`config.mk`:
```
export PLATFORM = asap7
export DESIGN_NAME = ahb2apb_bridge
export DESIGN_NICKNAME = d
export VERILOG_FILES = /design/src/rtl/ahb2apb_bridge.sv
export SDC_FILE = /design/constraint.sdc
export NUM_CORES = 1
export LEC_CHECK = 0
export ABC_CLOCK_PERIOD_IN_PS = 784
export BUFFER_PORTS_ARGS = -buffer_cell BUFx2_ASAP7_75t_R
export CAP_MARGIN = 30
export CORE_ASPECT_RATIO = 0.8
export CORE_MARGIN = 1
export CORE_UTILIZATION = 46
export CORNER = TC
export DETAILED_ROUTE_END_ITERATION = 10
export PLACE_DENSITY = 0.88
export SYNTH_ARGS = -nofsm -noshare
export SYNTH_HDL_FRONTEND = slang
export SYNTH_SLANG_ARGS = --single-unit
```
`constraint.sdc`:
```
# times in ps, capacitances in fF
create_clock -name HCLK -period 784 [get_ports HCLK]
set_input_delay 39.2 -clock HCLK [delete_from_list [all_inputs] [get_ports HCLK]]
set_output_delay 39.2 -clock HCLK [all_outputs]
set_load 0.5 [all_outputs]
```
`src/rtl/ahb2apb_bridge.sv`:
```
// ----------------------------------------------------------------------------
// ahb2apb_bridge
//   AHB-Lite slave to APB4 master bridge. Each selected AHB transfer becomes a
//   single APB SETUP/ACCESS sequence; wait states are inserted via HREADYOUT,
//   PRDATA is returned as HRDATA, and PSLVERR or an ACCESS timeout is turned
//   into a two-cycle AHB ERROR response. Unsupported sizes (HSIZE > word) get
//   the ERROR response without any APB cycle.
//
// Ports
//   HCLK, HRESETn            clock, asynchronous active-low reset
//   HSEL/HADDR/HTRANS/HWRITE AHB address phase (HSEL from the decoder)
//   HSIZE/HWDATA/HREADY      AHB size, write data, bus-level ready
//   HREADYOUT/HRESP/HRDATA   AHB slave response
//   PSEL/PENABLE/PADDR       APB control and address
//   PWRITE/PWDATA/PSTRB      APB direction, write data, byte strobes
//   PRDATA/PREADY/PSLVERR    APB completer response
// ----------------------------------------------------------------------------
module ahb2apb_bridge #(
    parameter int unsigned ADDR_W      = 32,
    parameter int unsigned TIMEOUT_CYC = 0,
    parameter int unsigned TO_CNT_W    = 16
) (
    input  logic              HCLK,
    input  logic              HRESETn,
    input  logic              HSEL,
    input  logic [ADDR_W-1:0] HADDR,
    input  logic [1:0]        HTRANS,
    input  logic              HWRITE,
    input  logic [2:0]        HSIZE,
    input  logic [31:0]       HWDATA,
    input  logic              HREADY,
    output logic              HREADYOUT,
    output logic              HRESP,
    output logic [31:0]       HRDATA,
    output logic              PSEL,
    output logic              PENABLE,
    output logic [ADDR_W-1:0] PADDR,
    output logic              PWRITE,
    output logic [31:0]       PWDATA,
    output logic [3:0]        PSTRB,
    input  logic [31:0]       PRDATA,
    input  logic              PREADY,
    input  logic              PSLVERR
);

    typedef enum logic [2:0] {
        S_IDLE,
        S_SETUP,
        S_ACCESS,
        S_ERR1,
        S_ERR2
    } state_t;

    localparam bit                  TO_EN   = (TIMEOUT_CYC != 0);
    // Timeout fires in the ACCESS cycle whose count (before increment) is the last allowed one.
    localparam logic [TO_CNT_W-1:0] TO_LAST = TO_CNT_W'((TIMEOUT_CYC == 0) ? 0 : TIMEOUT_CYC - 1);

    state_t              r_state;
    state_t              w_next;
    logic [ADDR_W-1:0]   r_paddr;
    logic                r_pwrite;
    logic [3:0]          r_pstrb;
    logic [TO_CNT_W-1:0] r_to_cnt;

    logic                w_accept;
    logic                w_size_ok;
    logic                w_to_hit;
    logic [3:0]          w_strb;
    logic                w_unused;

    // HTRANS[0] only distinguishes NONSEQ/SEQ and IDLE/BUSY, which the bridge treats alike.
    assign w_unused  = HTRANS[0];

    assign w_accept  = HSEL & HREADY & HTRANS[1];
    assign w_size_ok = (HSIZE <= 3'd2);
    assign w_to_hit  = TO_EN && !PREADY && (r_to_cnt == TO_LAST);

    assign PADDR  = r_paddr;
    assign PWRITE = r_pwrite;
    assign PSTRB  = r_pstrb;
    assign PWDATA = HWDATA;

    always_comb begin
        w_strb = '0;
        case (HSIZE[1:0])
            2'd0:    w_strb = 4'b0001 << HADDR[1:0];
            2'd1:    w_strb = 4'b0011 << {HADDR[1], 1'b0};
            2'd2:    w_strb = 4'b1111;
            default: w_strb = '0;
        endcase
        if (!HWRITE) begin
            w_strb = '0;
        end
    end

    always_comb begin
        w_next    = r_state;
        HREADYOUT = 1'b1;
        HRESP     = 1'b0;
        HRDATA    = '0;
        PSEL      = 1'b0;
        PENABLE   = 1'b0;
        case (r_state)
            S_IDLE: begin
                if (w_accept) begin
                    w_next = w_size_ok ? S_SETUP : S_ERR1;
                end
            end
            S_SETUP: begin
                PSEL      = 1'b1;
                HREADYOUT = 1'b0;
                w_next    = S_ACCESS;
            end
            S_ACCESS: begin
                PSEL    = 1'b1;
                PENABLE = 1'b1;
                HRDATA  = PRDATA;
                if (PREADY) begin
                    if (PSLVERR) begin
                        HREADYOUT = 1'b0;
                        w_next    = S_ERR1;
                    end else if (w_accept) begin
                        w_next = w_size_ok ? S_SETUP : S_ERR1;
                    end else begin
                        w_next = S_IDLE;
                    end
                end else begin
                    HREADYOUT = 1'b0;
                    if (w_to_hit) begin
                        w_next = S_ERR1;
                    end
                end
            end
            S_ERR1: begin
                HRESP     = 1'b1;
                HREADYOUT = 1'b0;
                w_next    = S_ERR2;
            end
            S_ERR2: begin
                HRESP = 1'b1;
                if (w_accept) begin
                    w_next = w_size_ok ? S_SETUP : S_ERR1;
                end else begin
                    w_next = S_IDLE;
                end
            end
            default: w_next = S_IDLE;
        endcase
    end

    // SETUP is only ever entered from an accepted transfer, so that transition doubles
    // as the capture strobe for the address-phase controls and the timeout clear.
    always_ff @(posedge HCLK or negedge HRESETn) begin
        if (!HRESETn) begin
            r_state  <= S_IDLE;
            r_paddr  <= '0;
            r_pwrite <= 1'b0;
            r_pstrb  <= '0;
            r_to_cnt <= '0;
        end else begin
            r_state <= w_next;
            if (w_next == S_SETUP) begin
                r_paddr  <= HADDR;
                r_pwrite <= HWRITE;
                r_pstrb  <= w_strb;
                r_to_cnt <= '0;
            end else if (r_state == S_ACCESS && !PREADY) begin
                r_to_cnt <= r_to_cnt + 1'b1;
            end
        end
    end

endmodule
```
==> flow_metrics.py, run 1 <==
metrics = {
    "status": {
        "status": "finished, final reports clean",
    },
    "floorplanning": {
        "start_util": 0.469,
        "boundaryPins": 213,
        "coreArea_um2": 77.0,
        "die_w_um": 11.9,
        "die_y_um": 9.92,
        "design.die.area_um2": 118,
        "rows": 29,
    },
    "cts": {
        "insertion_delay_ps": 53,
        "hold_buffers": 7,
        "htree_levels": 2,
        "clk_path_buf_depth": 2,
        "postCtsSetupBuffers": 0,
        "cts_root_buf": "BUFx2",
        "post_cts_resized": 0,
        "clk_pin_slew_ps": 41,
        "numCtsBuffers": 5,
        "cts_tree": "done",
        "cts_sinks": 40,
    },
    "global_route": {
        "grt_pass1_wl_um": 1320,
        "grt.total_usage": 0.0852,
        "grt_max_degree": 41,
        "grt_overflow": 0,
        "grt_pass1_vias": 2947,
    },
    "final_layout": {
        "num_antenna_cells": 0,
        "fillCellCount": 440,
        "register_area_um2": 15.2,
        "drive_above_1_share": 0.441,
        "area_growth_pct": 33.1,
        "multiInputGateArea_um2": 14.4,
        "fin_nets": 545,
    },
    "job": {
        "drv_cap": 0,
    },
    "sta": {
        "final-max-slew-violation-count": 0,
        "slew_headroom": 0.284,
        "timing.fmax_mhz": 1780,
        "finClkSkew_ps": 5.95,
        "worst_pin_slew_ps": 229,
        "finalCriticalPeriod_ps": 561,
        "finalSetupTns_ps": 0,
        "hold_violations": 0,
        "period_share": 0.716,
        "rsz0062_at_grt": "false",
        "setup_viol": 0,
    },
    "critical_path": {
        "worstSetupPathType": "register to register",
        "r2r_slack_ps": 223,
        "path_cells": "INVx2 -> AO32x1 -> OA21x2 -> AND3x1 -> BUFx3 -> OA22x2",
        "crit_fanout": 39,
        "cp-start-kind": "register",
        "crit_cells": 6,
        "crit_arrival_ps": 598,
        "max_stage_delay_ps": 121,
        "slowest_stage": "AND3x1",
        "crit_required_ps": 821,
        "r2r-start": "r_state[1]",
        "crit_path_start": "r_state[1]",
        "crit_buf_inv": 2,
        "critical_path.top_delay_family": "compound AO/OA/AOI/OAI gates",
        "r2r_cells": 6,
        "crit_end": "PADDR[28]",
        "cp-end-kind": "register",
        "r2r-end": "PADDR[28]",
    },
    "synth": {
        "ys_types": 21,
        "ys_seq_area_frac": 0.420,
        "syn_area_per_cell_um2": 0.132,
        "ys_ff_latch": 40,
        "syn_inst": 273,
        "syn-cell-area_um2": 36.1,
        "ys_warn_count": 1,
    },
    "placed_design": {
        "port_buffers": 147,
        "hpwl_um": 654,
        "gp_congestion": 0.582,
    },
    "worst_hold_path": {
        "min_path_type": "input pin to register",
    },
    "power": {
        "power_uw": 323,
        "p_leak_nw": 33.1,
        "ir_drop_mv": 1.60,
        "p_per_area_nw_per_um2": 6740,
    },
    "route": {
        "drt_iter0_drc": 71,
        "antenna_left": 0,
        "drcViolationCount": 0,
        "firstDrtPassIters": 3,
        "viasPerCell": 6.21,
        "routed-via-count": 3079,
        "drt-wirelength-per-cell_um": 1.71,
        "routed_wl_um": 848,
    },
}
[synth_stat cells]
cell | count | area share
OAI22x1 | 35 | 0.14
OA21x2 | 9 | 0.025
BUFx3 | 4 | 0.0097
AO21x1 | 5 | 0.012
BUFx2 | 40 | 0.081
DFFASRHQNx1 | 40 | 0.42
INVx2 | 1 | 0.0016
BUFx12f | 3 | 0.022
BUFx6f | 2 | 0.0081
INVx1 | 45 | 0.055
AND2x2 | 3 | 0.0073
XOR2x2 | 1 | 0.0044
TIEHIx1 | 1 | 0.0012
AND3x1 | 37 | 0.090
AOI21x1 | 1 | 0.0032
AND2x4 | 1 | 0.0040
AO32x1 | 1 | 0.0032
NAND2x1 | 40 | 0.097
NOR2x1 | 1 | 0.0024
OA22x2 | 2 | 0.0081
BUFx4f | 1 | 0.0032
[how the worst min path moves through the flow]
stage / from / to / cells after the start
6_report: HADDR[4] / PADDR[4] / 3
4_1_cts: HADDR[25] / PADDR[25] / 3
3_3_place_gp: PADDR[11] / PADDR[11] / 1
2_1_floorplan: HRESETn / PADDR[0] / 0
3_5_place_dp: PSTRB[3] / PSTRB[3] / 1
5_1_grt: HADDR[31] / PADDR[31] / 3
[state kept, by name, indices dropped and copies added (netlist names)]
signal / count
PADDR: 32
PSTRB: 4
r_state: 3
PWRITE: 1
[power by group]
part           internal, mW  switching [mW]  leakage (nW)
sequential            0.100          0.0239          6.82
combinational        0.0838          0.0819          25.4
clock                0.0130          0.0205         0.827
total                 0.197           0.126          33.1
[placed cells by master (no fill, tap or decap)]
| cell | synthesis | final |
|---|---|---|
| TIEHIx1 | 1 | 40 |
| AO21x1 | 5 | 5 |
| BUFx10 | 0 | 1 |
| BUFx2 | 40 | 171 |
| INVx1 | 45 | 45 |
| AND2x4 | 1 | 1 |
| DFFASRHQNx1 | 40 | 40 |
| AO32x1 | 1 | 1 |
| INVx2 | 1 | 1 |
| AND2x2 | 3 | 3 |
| OA21x2 | 9 | 9 |
| XOR2x2 | 1 | 1 |
| INVx4 | 0 | 1 |
| AOI21x1 | 1 | 1 |
| OA22x2 | 2 | 2 |
| NAND2x1 | 40 | 40 |
| AND3x1 | 37 | 37 |
| NOR2x1 | 1 | 1 |
| OAI22x1 | 35 | 35 |
| INVx3 | 0 | 1 |
| BUFx3 | 4 | 2 |
[metrics by stage]
step / std cells / worst slack [ps] / util / hold slack, ps / cell area (µm²)
after detailed placement: 469 / 225 / 0.596 / 56.8 / 45.9
after global placement: 469 / 233 / 0.596 / 56.4 / 45.9
after global routing: 496 / 195 / 0.624 / 0.0607 / 48.0
final: 496 / 223 / 0.624 / 3.43 / 48.0
after floorplan: 312 / 513 / - / 18.0 / 37.8
after CTS: 484 / 215 / 0.613 / 0.0402 / 47.1
[routing by layer]
metal  vias to the layer above  global-route usage  wire length (µm)
M1                        1138                   -                 -
M2                        1529               0.169               257
M3                         238               0.158               388
M4                         148              0.0413                95
M5                          26              0.0494               100
M6                           0             0.00843                 6
M7                           -                   0                 0
[layout make-up]
| cell class | count | share of cell area |
|---|---|---|
| multi-input combinational | 136 | 0.299 |
| timing repair buffer | 168 | 0.256 |
| clock inverter | 2 | 0.00334 |
| sequential | 40 | 0.316 |
| tap | 58 | 0.0352 |
| tie | 40 | 0.0364 |
| clock buffer | 6 | 0.0118 |
| inverter | 46 | 0.0422 |
[worst reg2reg max path, delay by kind of cell (launching register included)]
| kind | cells | stage delay (ps) |
|---|---|---|
| AO/OA/AOI/OAI | 3 | 185 |
| buffers and inverters | 2 | 150 |
| AND/OR/NAND/NOR | 1 | 125 |
| flip-flops | 1 | 84 |
[kinds of logic after synthesis]
kind of cell | synth area share
AO/OA/AOI/OAI | 0.194
XOR/XNOR | 0.00445
buffers and inverters | 0.180
flip-flops | 0.420
other | 0.00121
AND/OR/NAND/NOR | 0.200
(Power assumes the default switching activity.)
==> run 2, diff against run 1 <==
==> config.mk (replaced) <==
export PLATFORM = asap7
export DESIGN_NAME = ahb2apb_bridge
export DESIGN_NICKNAME = d
export VERILOG_FILES = /design/src/rtl/ahb2apb_bridge.sv
export SDC_FILE = /design/constraint.sdc
export NUM_CORES = 1
export LEC_CHECK = 0
export ABC_CLOCK_PERIOD_IN_PS = 460
export BUFFER_PORTS_ARGS = -buffer_cell BUFx2_ASAP7_75t_R
export CAP_MARGIN = 30
export CORE_ASPECT_RATIO = 0.8
export CORE_MARGIN = 1
export CORE_UTILIZATION = 38
export CORNER = TC
export DETAILED_ROUTE_END_ITERATION = 10
export PLACE_DENSITY = 0.78
export SYNTH_ARGS = -nofsm -noshare
export SYNTH_HDL_FRONTEND = slang
export SYNTH_SLANG_ARGS = --single-unit
==> constraint.sdc (replaced) <==
# times in ps, capacitances in fF
create_clock -name HCLK -period 460 [get_ports HCLK]
set_input_delay 23 -clock HCLK [delete_from_list [all_inputs] [get_ports HCLK]]
set_output_delay 23 -clock HCLK [all_outputs]
set_load 0.5 [all_outputs]
==> flow_metrics.py, run 2 (synthesis gave the netlist of run 1 again) <==
metrics = {
    "status": {
        "status": "finished, final reports clean",
    },
    "worst_hold_path": {
        "min_path_type": "input pin to register",
    },
    "route": {
        "firstDrtPassIters": 4,
        "routed_wl_um": 881,
        "viasPerCell": 6.06,
        "drt_iter0_drc": 41,
        "routed-via-count": 3134,
        "drt-wirelength-per-cell_um": 1.70,
        "antenna_left": 0,
        "drcViolationCount": 0,
    },
    "final_layout": {
        "final_cells": 517,
        "num_antenna_cells": 0,
        "final_area_um2": 49.8,
        "final_cell_mix": "BUFx2, INVx1, DFFASRHQNx1, TIEHIx1, NAND2x1",
        "multiInputGateArea_um2": 14.4,
        "register_area_um2": 15.2,
        "area_growth_pct": 38.0,
        "final_common_cell": "BUFx2",
        "drive_above_1_share": 0.462,
        "post-route-util": 0.548,
        "fin_nets": 562,
        "fillCellCount": 463,
        "largest_reg_flops": 32,
    },
    "floorplanning": {
        "start_util": 0.397,
        "die_w_um": 12.9,
        "rows": 31,
        "boundaryPins": 213,
        "coreArea_um2": 90.8,
        "design.die.area_um2": 138,
        "die_y_um": 10.7,
    },
    "critical_path": {
        "cp-start-kind": "register",
        "cp-end-kind": "register",
        "crit_arrival_ps": 373,
        "crit_required_ps": 499,
        "crit_fanout": 38,
        "worstSetupPathType": "register to register",
    },
    "power": {
        "ir_drop_mv": 4.65,
        "pwr-share-clk": 0.133,
        "p_comb_frac": 0.502,
        "internal-power_uw": 364,
        "p_sw_frac": 0.371,
        "p_seq_frac": 0.365,
        "power_switching_uw": 214,
        "p_per_area_nw_per_um2": 11600,
        "power_uw": 578,
        "p_leak_nw": 35.1,
    },
    "cts": {
        "cts_root_buf": "BUFx4",
        "post_cts_resized": 0,
        "clk_path_buf_depth": 2,
        "clk_pin_slew_ps": 23,
        "postCtsSetupBuffers": 0,
        "hold_buffers": 32,
        "insertion_delay_ps": 55,
        "cts_sinks": 40,
        "htree_levels": 2,
        "cts_tree": "done",
        "numCtsBuffers": 5,
    },
    "placed_design": {
        "dp_slack_ps": 132,
        "port_buffers": 147,
        "place_area_um2": 46.4,
        "numPlacedInstances": 477,
        "gp_congestion": 0.526,
        "hpwl_um": 687,
    },
    "sta": {
        "timing.fmax_mhz": 2990,
        "rsz0062_at_grt": "false",
        "period_share": 0.727,
        "hold_ws_ps": 5.17,
        "finClkSkew_ps": 3.74,
        "worst_pin_slew_ps": 178,
        "setup_viol": 0,
        "finalSetupTns_ps": 0,
        "final-max-slew-violation-count": 0,
        "finalCriticalPeriod_ps": 335,
        "slew_headroom": 0.443,
        "hold_violations": 0,
        "layout_setup_ws_ps": 125,
    },
    "global_route": {
        "grt_overflow": 0,
        "grt.total_usage": 0.0761,
        "grt_pass1_wl_um": 1370,
        "grt_pass1_vias": 2944,
        "grt_max_degree": 41,
    },
    "job": {
        "drv_cap": 0,
    },
}
## run 2: changes by cell type in the layout (fill, tap and decap cells not counted), sizes merged
cell,change
BUF,+19
INV,-2
## run 2: layout make-up
type	instances	share of cell area
clock buffer	8	0.0220
inverter	46	0.0407
multi-input combinational	136	0.289
sequential	40	0.305
tap	62	0.0363
tie	40	0.0351
timing repair buffer	185	0.273
## run 2: power by group through the flow
stage | combinational [mW] | sequential, mW | clock [mW]
floorplan | 0.193 | 0.209 | 0
global placement | 0.285 | 0.213 | 0
detailed placement | 0.288 | 0.214 | 0
CTS | 0.293 | 0.211 | 0.0789
global route | 0.308 | 0.215 | 0.0814
finish | 0.290 | 0.211 | 0.0771
## run 2: final timing paths
kind                       slack, ps  startpoint  cells after the start   endpoint
min in group asynchronous         10     HRESETn                      2  PADDR[14]
min                                5   HADDR[19]                      4  PADDR[19]
min reg2reg                       56   PADDR[10]                      1  PADDR[10]
max                              125  r_state[0]                      6  PADDR[15]
max in group asynchronous        409     HRESETn                      2  PADDR[26]
max reg2reg                      125  r_state[0]                      6  PADDR[15]
## run 2: critical path, cell delays in order (launching register included)
cell and delay (ps):
DFFASRHQNx1 83, AND2x4 50, AO32x1 40, OA21x2 19, BUFx3 55, NAND2x1 28, OA22x2 26
## run 2: routing by layer
| layer | wire length [µm] | GRT usage | vias to the layer above |
|---|---|---|---|
| M4 | 107 | 0.0378 | 149 |
| M6 | 3 | 0.00420 | 0 |
| M7 | 0 | 0 | - |
| M5 | 97 | 0.0380 | 14 |
| M3 | 389 | 0.146 | 250 |
| M1 | - | - | 1172 |
| M2 | 284 | 0.151 | 1549 |
==> run 3, diff against run 2 <==
==> config.mk (replaced) <==
export PLATFORM = asap7
export DESIGN_NAME = ahb2apb_bridge
export DESIGN_NICKNAME = d
export VERILOG_FILES = /design/src/rtl/ahb2apb_bridge.sv
export SDC_FILE = /design/constraint.sdc
export NUM_CORES = 1
export LEC_CHECK = 0
export ABC_CLOCK_PERIOD_IN_PS = 310
export BUFFER_PORTS_ARGS = -buffer_cell BUFx2_ASAP7_75t_R
export CAP_MARGIN = 30
export CORE_ASPECT_RATIO = 0.8
export CORE_MARGIN = 1
export CORE_UTILIZATION = 43
export CORNER = TC
export DETAILED_ROUTE_END_ITERATION = 10
export PLACE_DENSITY = 0.83
export SYNTH_ARGS = -nofsm -noshare
export SYNTH_HDL_FRONTEND = slang
export SYNTH_SLANG_ARGS = --single-unit
==> constraint.sdc (replaced) <==
# times in ps, capacitances in fF
create_clock -name HCLK -period 310 [get_ports HCLK]
set_input_delay 15.5 -clock HCLK [delete_from_list [all_inputs] [get_ports HCLK]]
set_output_delay 15.5 -clock HCLK [all_outputs]
set_load 0.5 [all_outputs]
==> flow_metrics.py, run 3 (synthesis gave the netlist of run 1 again) <==
metrics = {
    "final_layout": {
        "final_cell_mix": "BUFx2, INVx1, DFFASRHQNx1, TIEHIx1, NAND2x1",
        "drive_above_1_share": 0.501,
        "largest_reg_flops": 32,
        "final_common_cell": "BUFx2",
        "area_growth_pct": 44.7,
        "num_antenna_cells": 0,
        "fin_nets": 598,
    },
    "global_route": {
        "grt_pass1_vias": 3309,
        "grt_pass1_wl_um": 1450,
        "grt_max_degree": 41,
        "grt_overflow": 0,
        "grt.total_usage": 0.0879,
    },
    "critical_path": {
        "cp-start-kind": "register",
        "max_stage_delay_ps": 82,
        "worstSetupPathType": "register to register",
        "slowest_stage": "DFFASRHQNx1",
        "crit_path_start": "r_state[1]",
        "r2r-start": "r_state[1]",
        "crit_arrival_ps": 342,
        "r2r_slack_ps": 5,
        "path_cells": "AND2x2 -> AO32x1 -> OA21x2 -> AND3x1 -> BUFx6f -> OA22x2",
        "crit_fanout": 23,
        "crit_required_ps": 347,
        "cp-end-kind": "register",
    },
    "floorplanning": {
        "die_y_um": 10.2,
        "rows": 30,
        "die_w_um": 12.2,
        "coreArea_um2": 82.7,
        "start_util": 0.436,
        "boundaryPins": 213,
        "design.die.area_um2": 125,
    },
    "cts": {
        "htree_levels": 2,
        "cts_sinks": 40,
        "cts_root_buf": "BUFx2",
        "post_cts_resized": 0,
        "numCtsBuffers": 5,
        "insertion_delay_ps": 53,
        "clk_path_buf_depth": 2,
        "clk_pin_slew_ps": 39,
        "postCtsSetupBuffers": 0,
        "cts_tree": "done",
    },
    "route": {
        "drcViolationCount": 0,
        "dr_wl_m4_um": 98,
        "drt-wirelength-per-cell_um": 1.67,
        "drt_iter0_drc": 70,
        "routed_wl_um": 920,
        "wl_m2_um": 292,
        "antenna_left": 0,
        "firstDrtPassIters": 4,
        "routed-via-count": 3340,
        "viasPerCell": 6.06,
        "m3_length_um": 414,
    },
    "sta": {
        "worst_pin_slew_ps": 181,
        "hold_ws_ps": -0.430,
        "slew_headroom": 0.434,
        "hold_violations": 1,
        "period_share": 0.983,
        "finalCriticalPeriod_ps": 305,
        "final-max-slew-violation-count": 0,
        "setup_viol": 0,
        "rsz0062_at_grt": "false",
        "timing.fmax_mhz": 3280,
        "finalSetupTns_ps": 0,
        "layout_setup_ws_ps": 5.35,
        "finClkSkew_ps": 6.43,
    },
    "power": {
        "p_leak_nw": 37.6,
        "p_per_area_nw_per_um2": 16100,
        "ir_drop_mv": 5.44,
    },
    "placed_design": {
        "port_buffers": 147,
        "dp_slack_ps": 27.1,
        "gp_congestion": 0.599,
        "hpwl_um": 677,
    },
    "status": {
        "violations": "negative hold slack",
        "status": "finished with violations",
    },
    "worst_hold_path": {
        "min_path_type": "input pin to async pin",
    },
    "job": {
        "drv_cap": 0,
    },
}
run 3: final cells by class:
cell class              instances  area (µm²)
fillers                       435        30.5
clock inverters                 1      0.0875
inverters                      46        2.03
well taps                      60        1.75
tie cells                      40        1.75
multi-input cells             136        14.4
clock buffers                   7       0.612
flip-flops and latches         40        15.2
repair buffers                221        16.4
run 3: power breakdown:
| part | total [mW] | internal [mW] | switching [mW] |
|---|---|---|---|
| clock | 0.0822 | 0.0320 | 0.0503 |
| sequential | 0.313 | 0.254 | 0.0588 |
| combinational | 0.446 | 0.229 | 0.217 |
run 3: worst paths after layout:
kind                       cells past startpoint    endpoint
setup reg to reg                               6   PADDR[15]
hold reg to reg                                1    PADDR[2]
hold / removal                                 2    PADDR[9]
max in group asynchronous                      2  r_state[1]
min in group HCLK                              4    PSTRB[3]
setup / recovery                               6   PADDR[15]
run 3: worst max-delay path: cells and delay by family, from the launching register on:
kind,cells,cell delay (ps)
DFF,1,82
buffers and inverters,1,33
and+or+nand+nor,2,65
AOI/OAI and AO/OA,3,87
run 3: stage by stage:
step                area (µm²)   util  instances  power [mW]
global placement          46.7  0.565        478       0.742
detailed placement        46.7  0.565        478       0.751
floorplan                 37.8      -        312       0.596
global route              52.2  0.631        551       0.875
CTS                       52.0  0.629        549       0.844
finish                    52.2  0.631        551       0.841
run 3: layer usage:
metal,share of wire,global-route usage
M5,0.12,0.0439
M7,0,0
M3,0.45,0.176
M2,0.32,0.174
M6,0.0033,0.00463
M4,0.11,0.0353
run 3: what timing repair did:
item                                   CTS  global route
hold buffers                            63             2
setup endpoints to repair                0             0
endpoints found under the hold margin   73             2
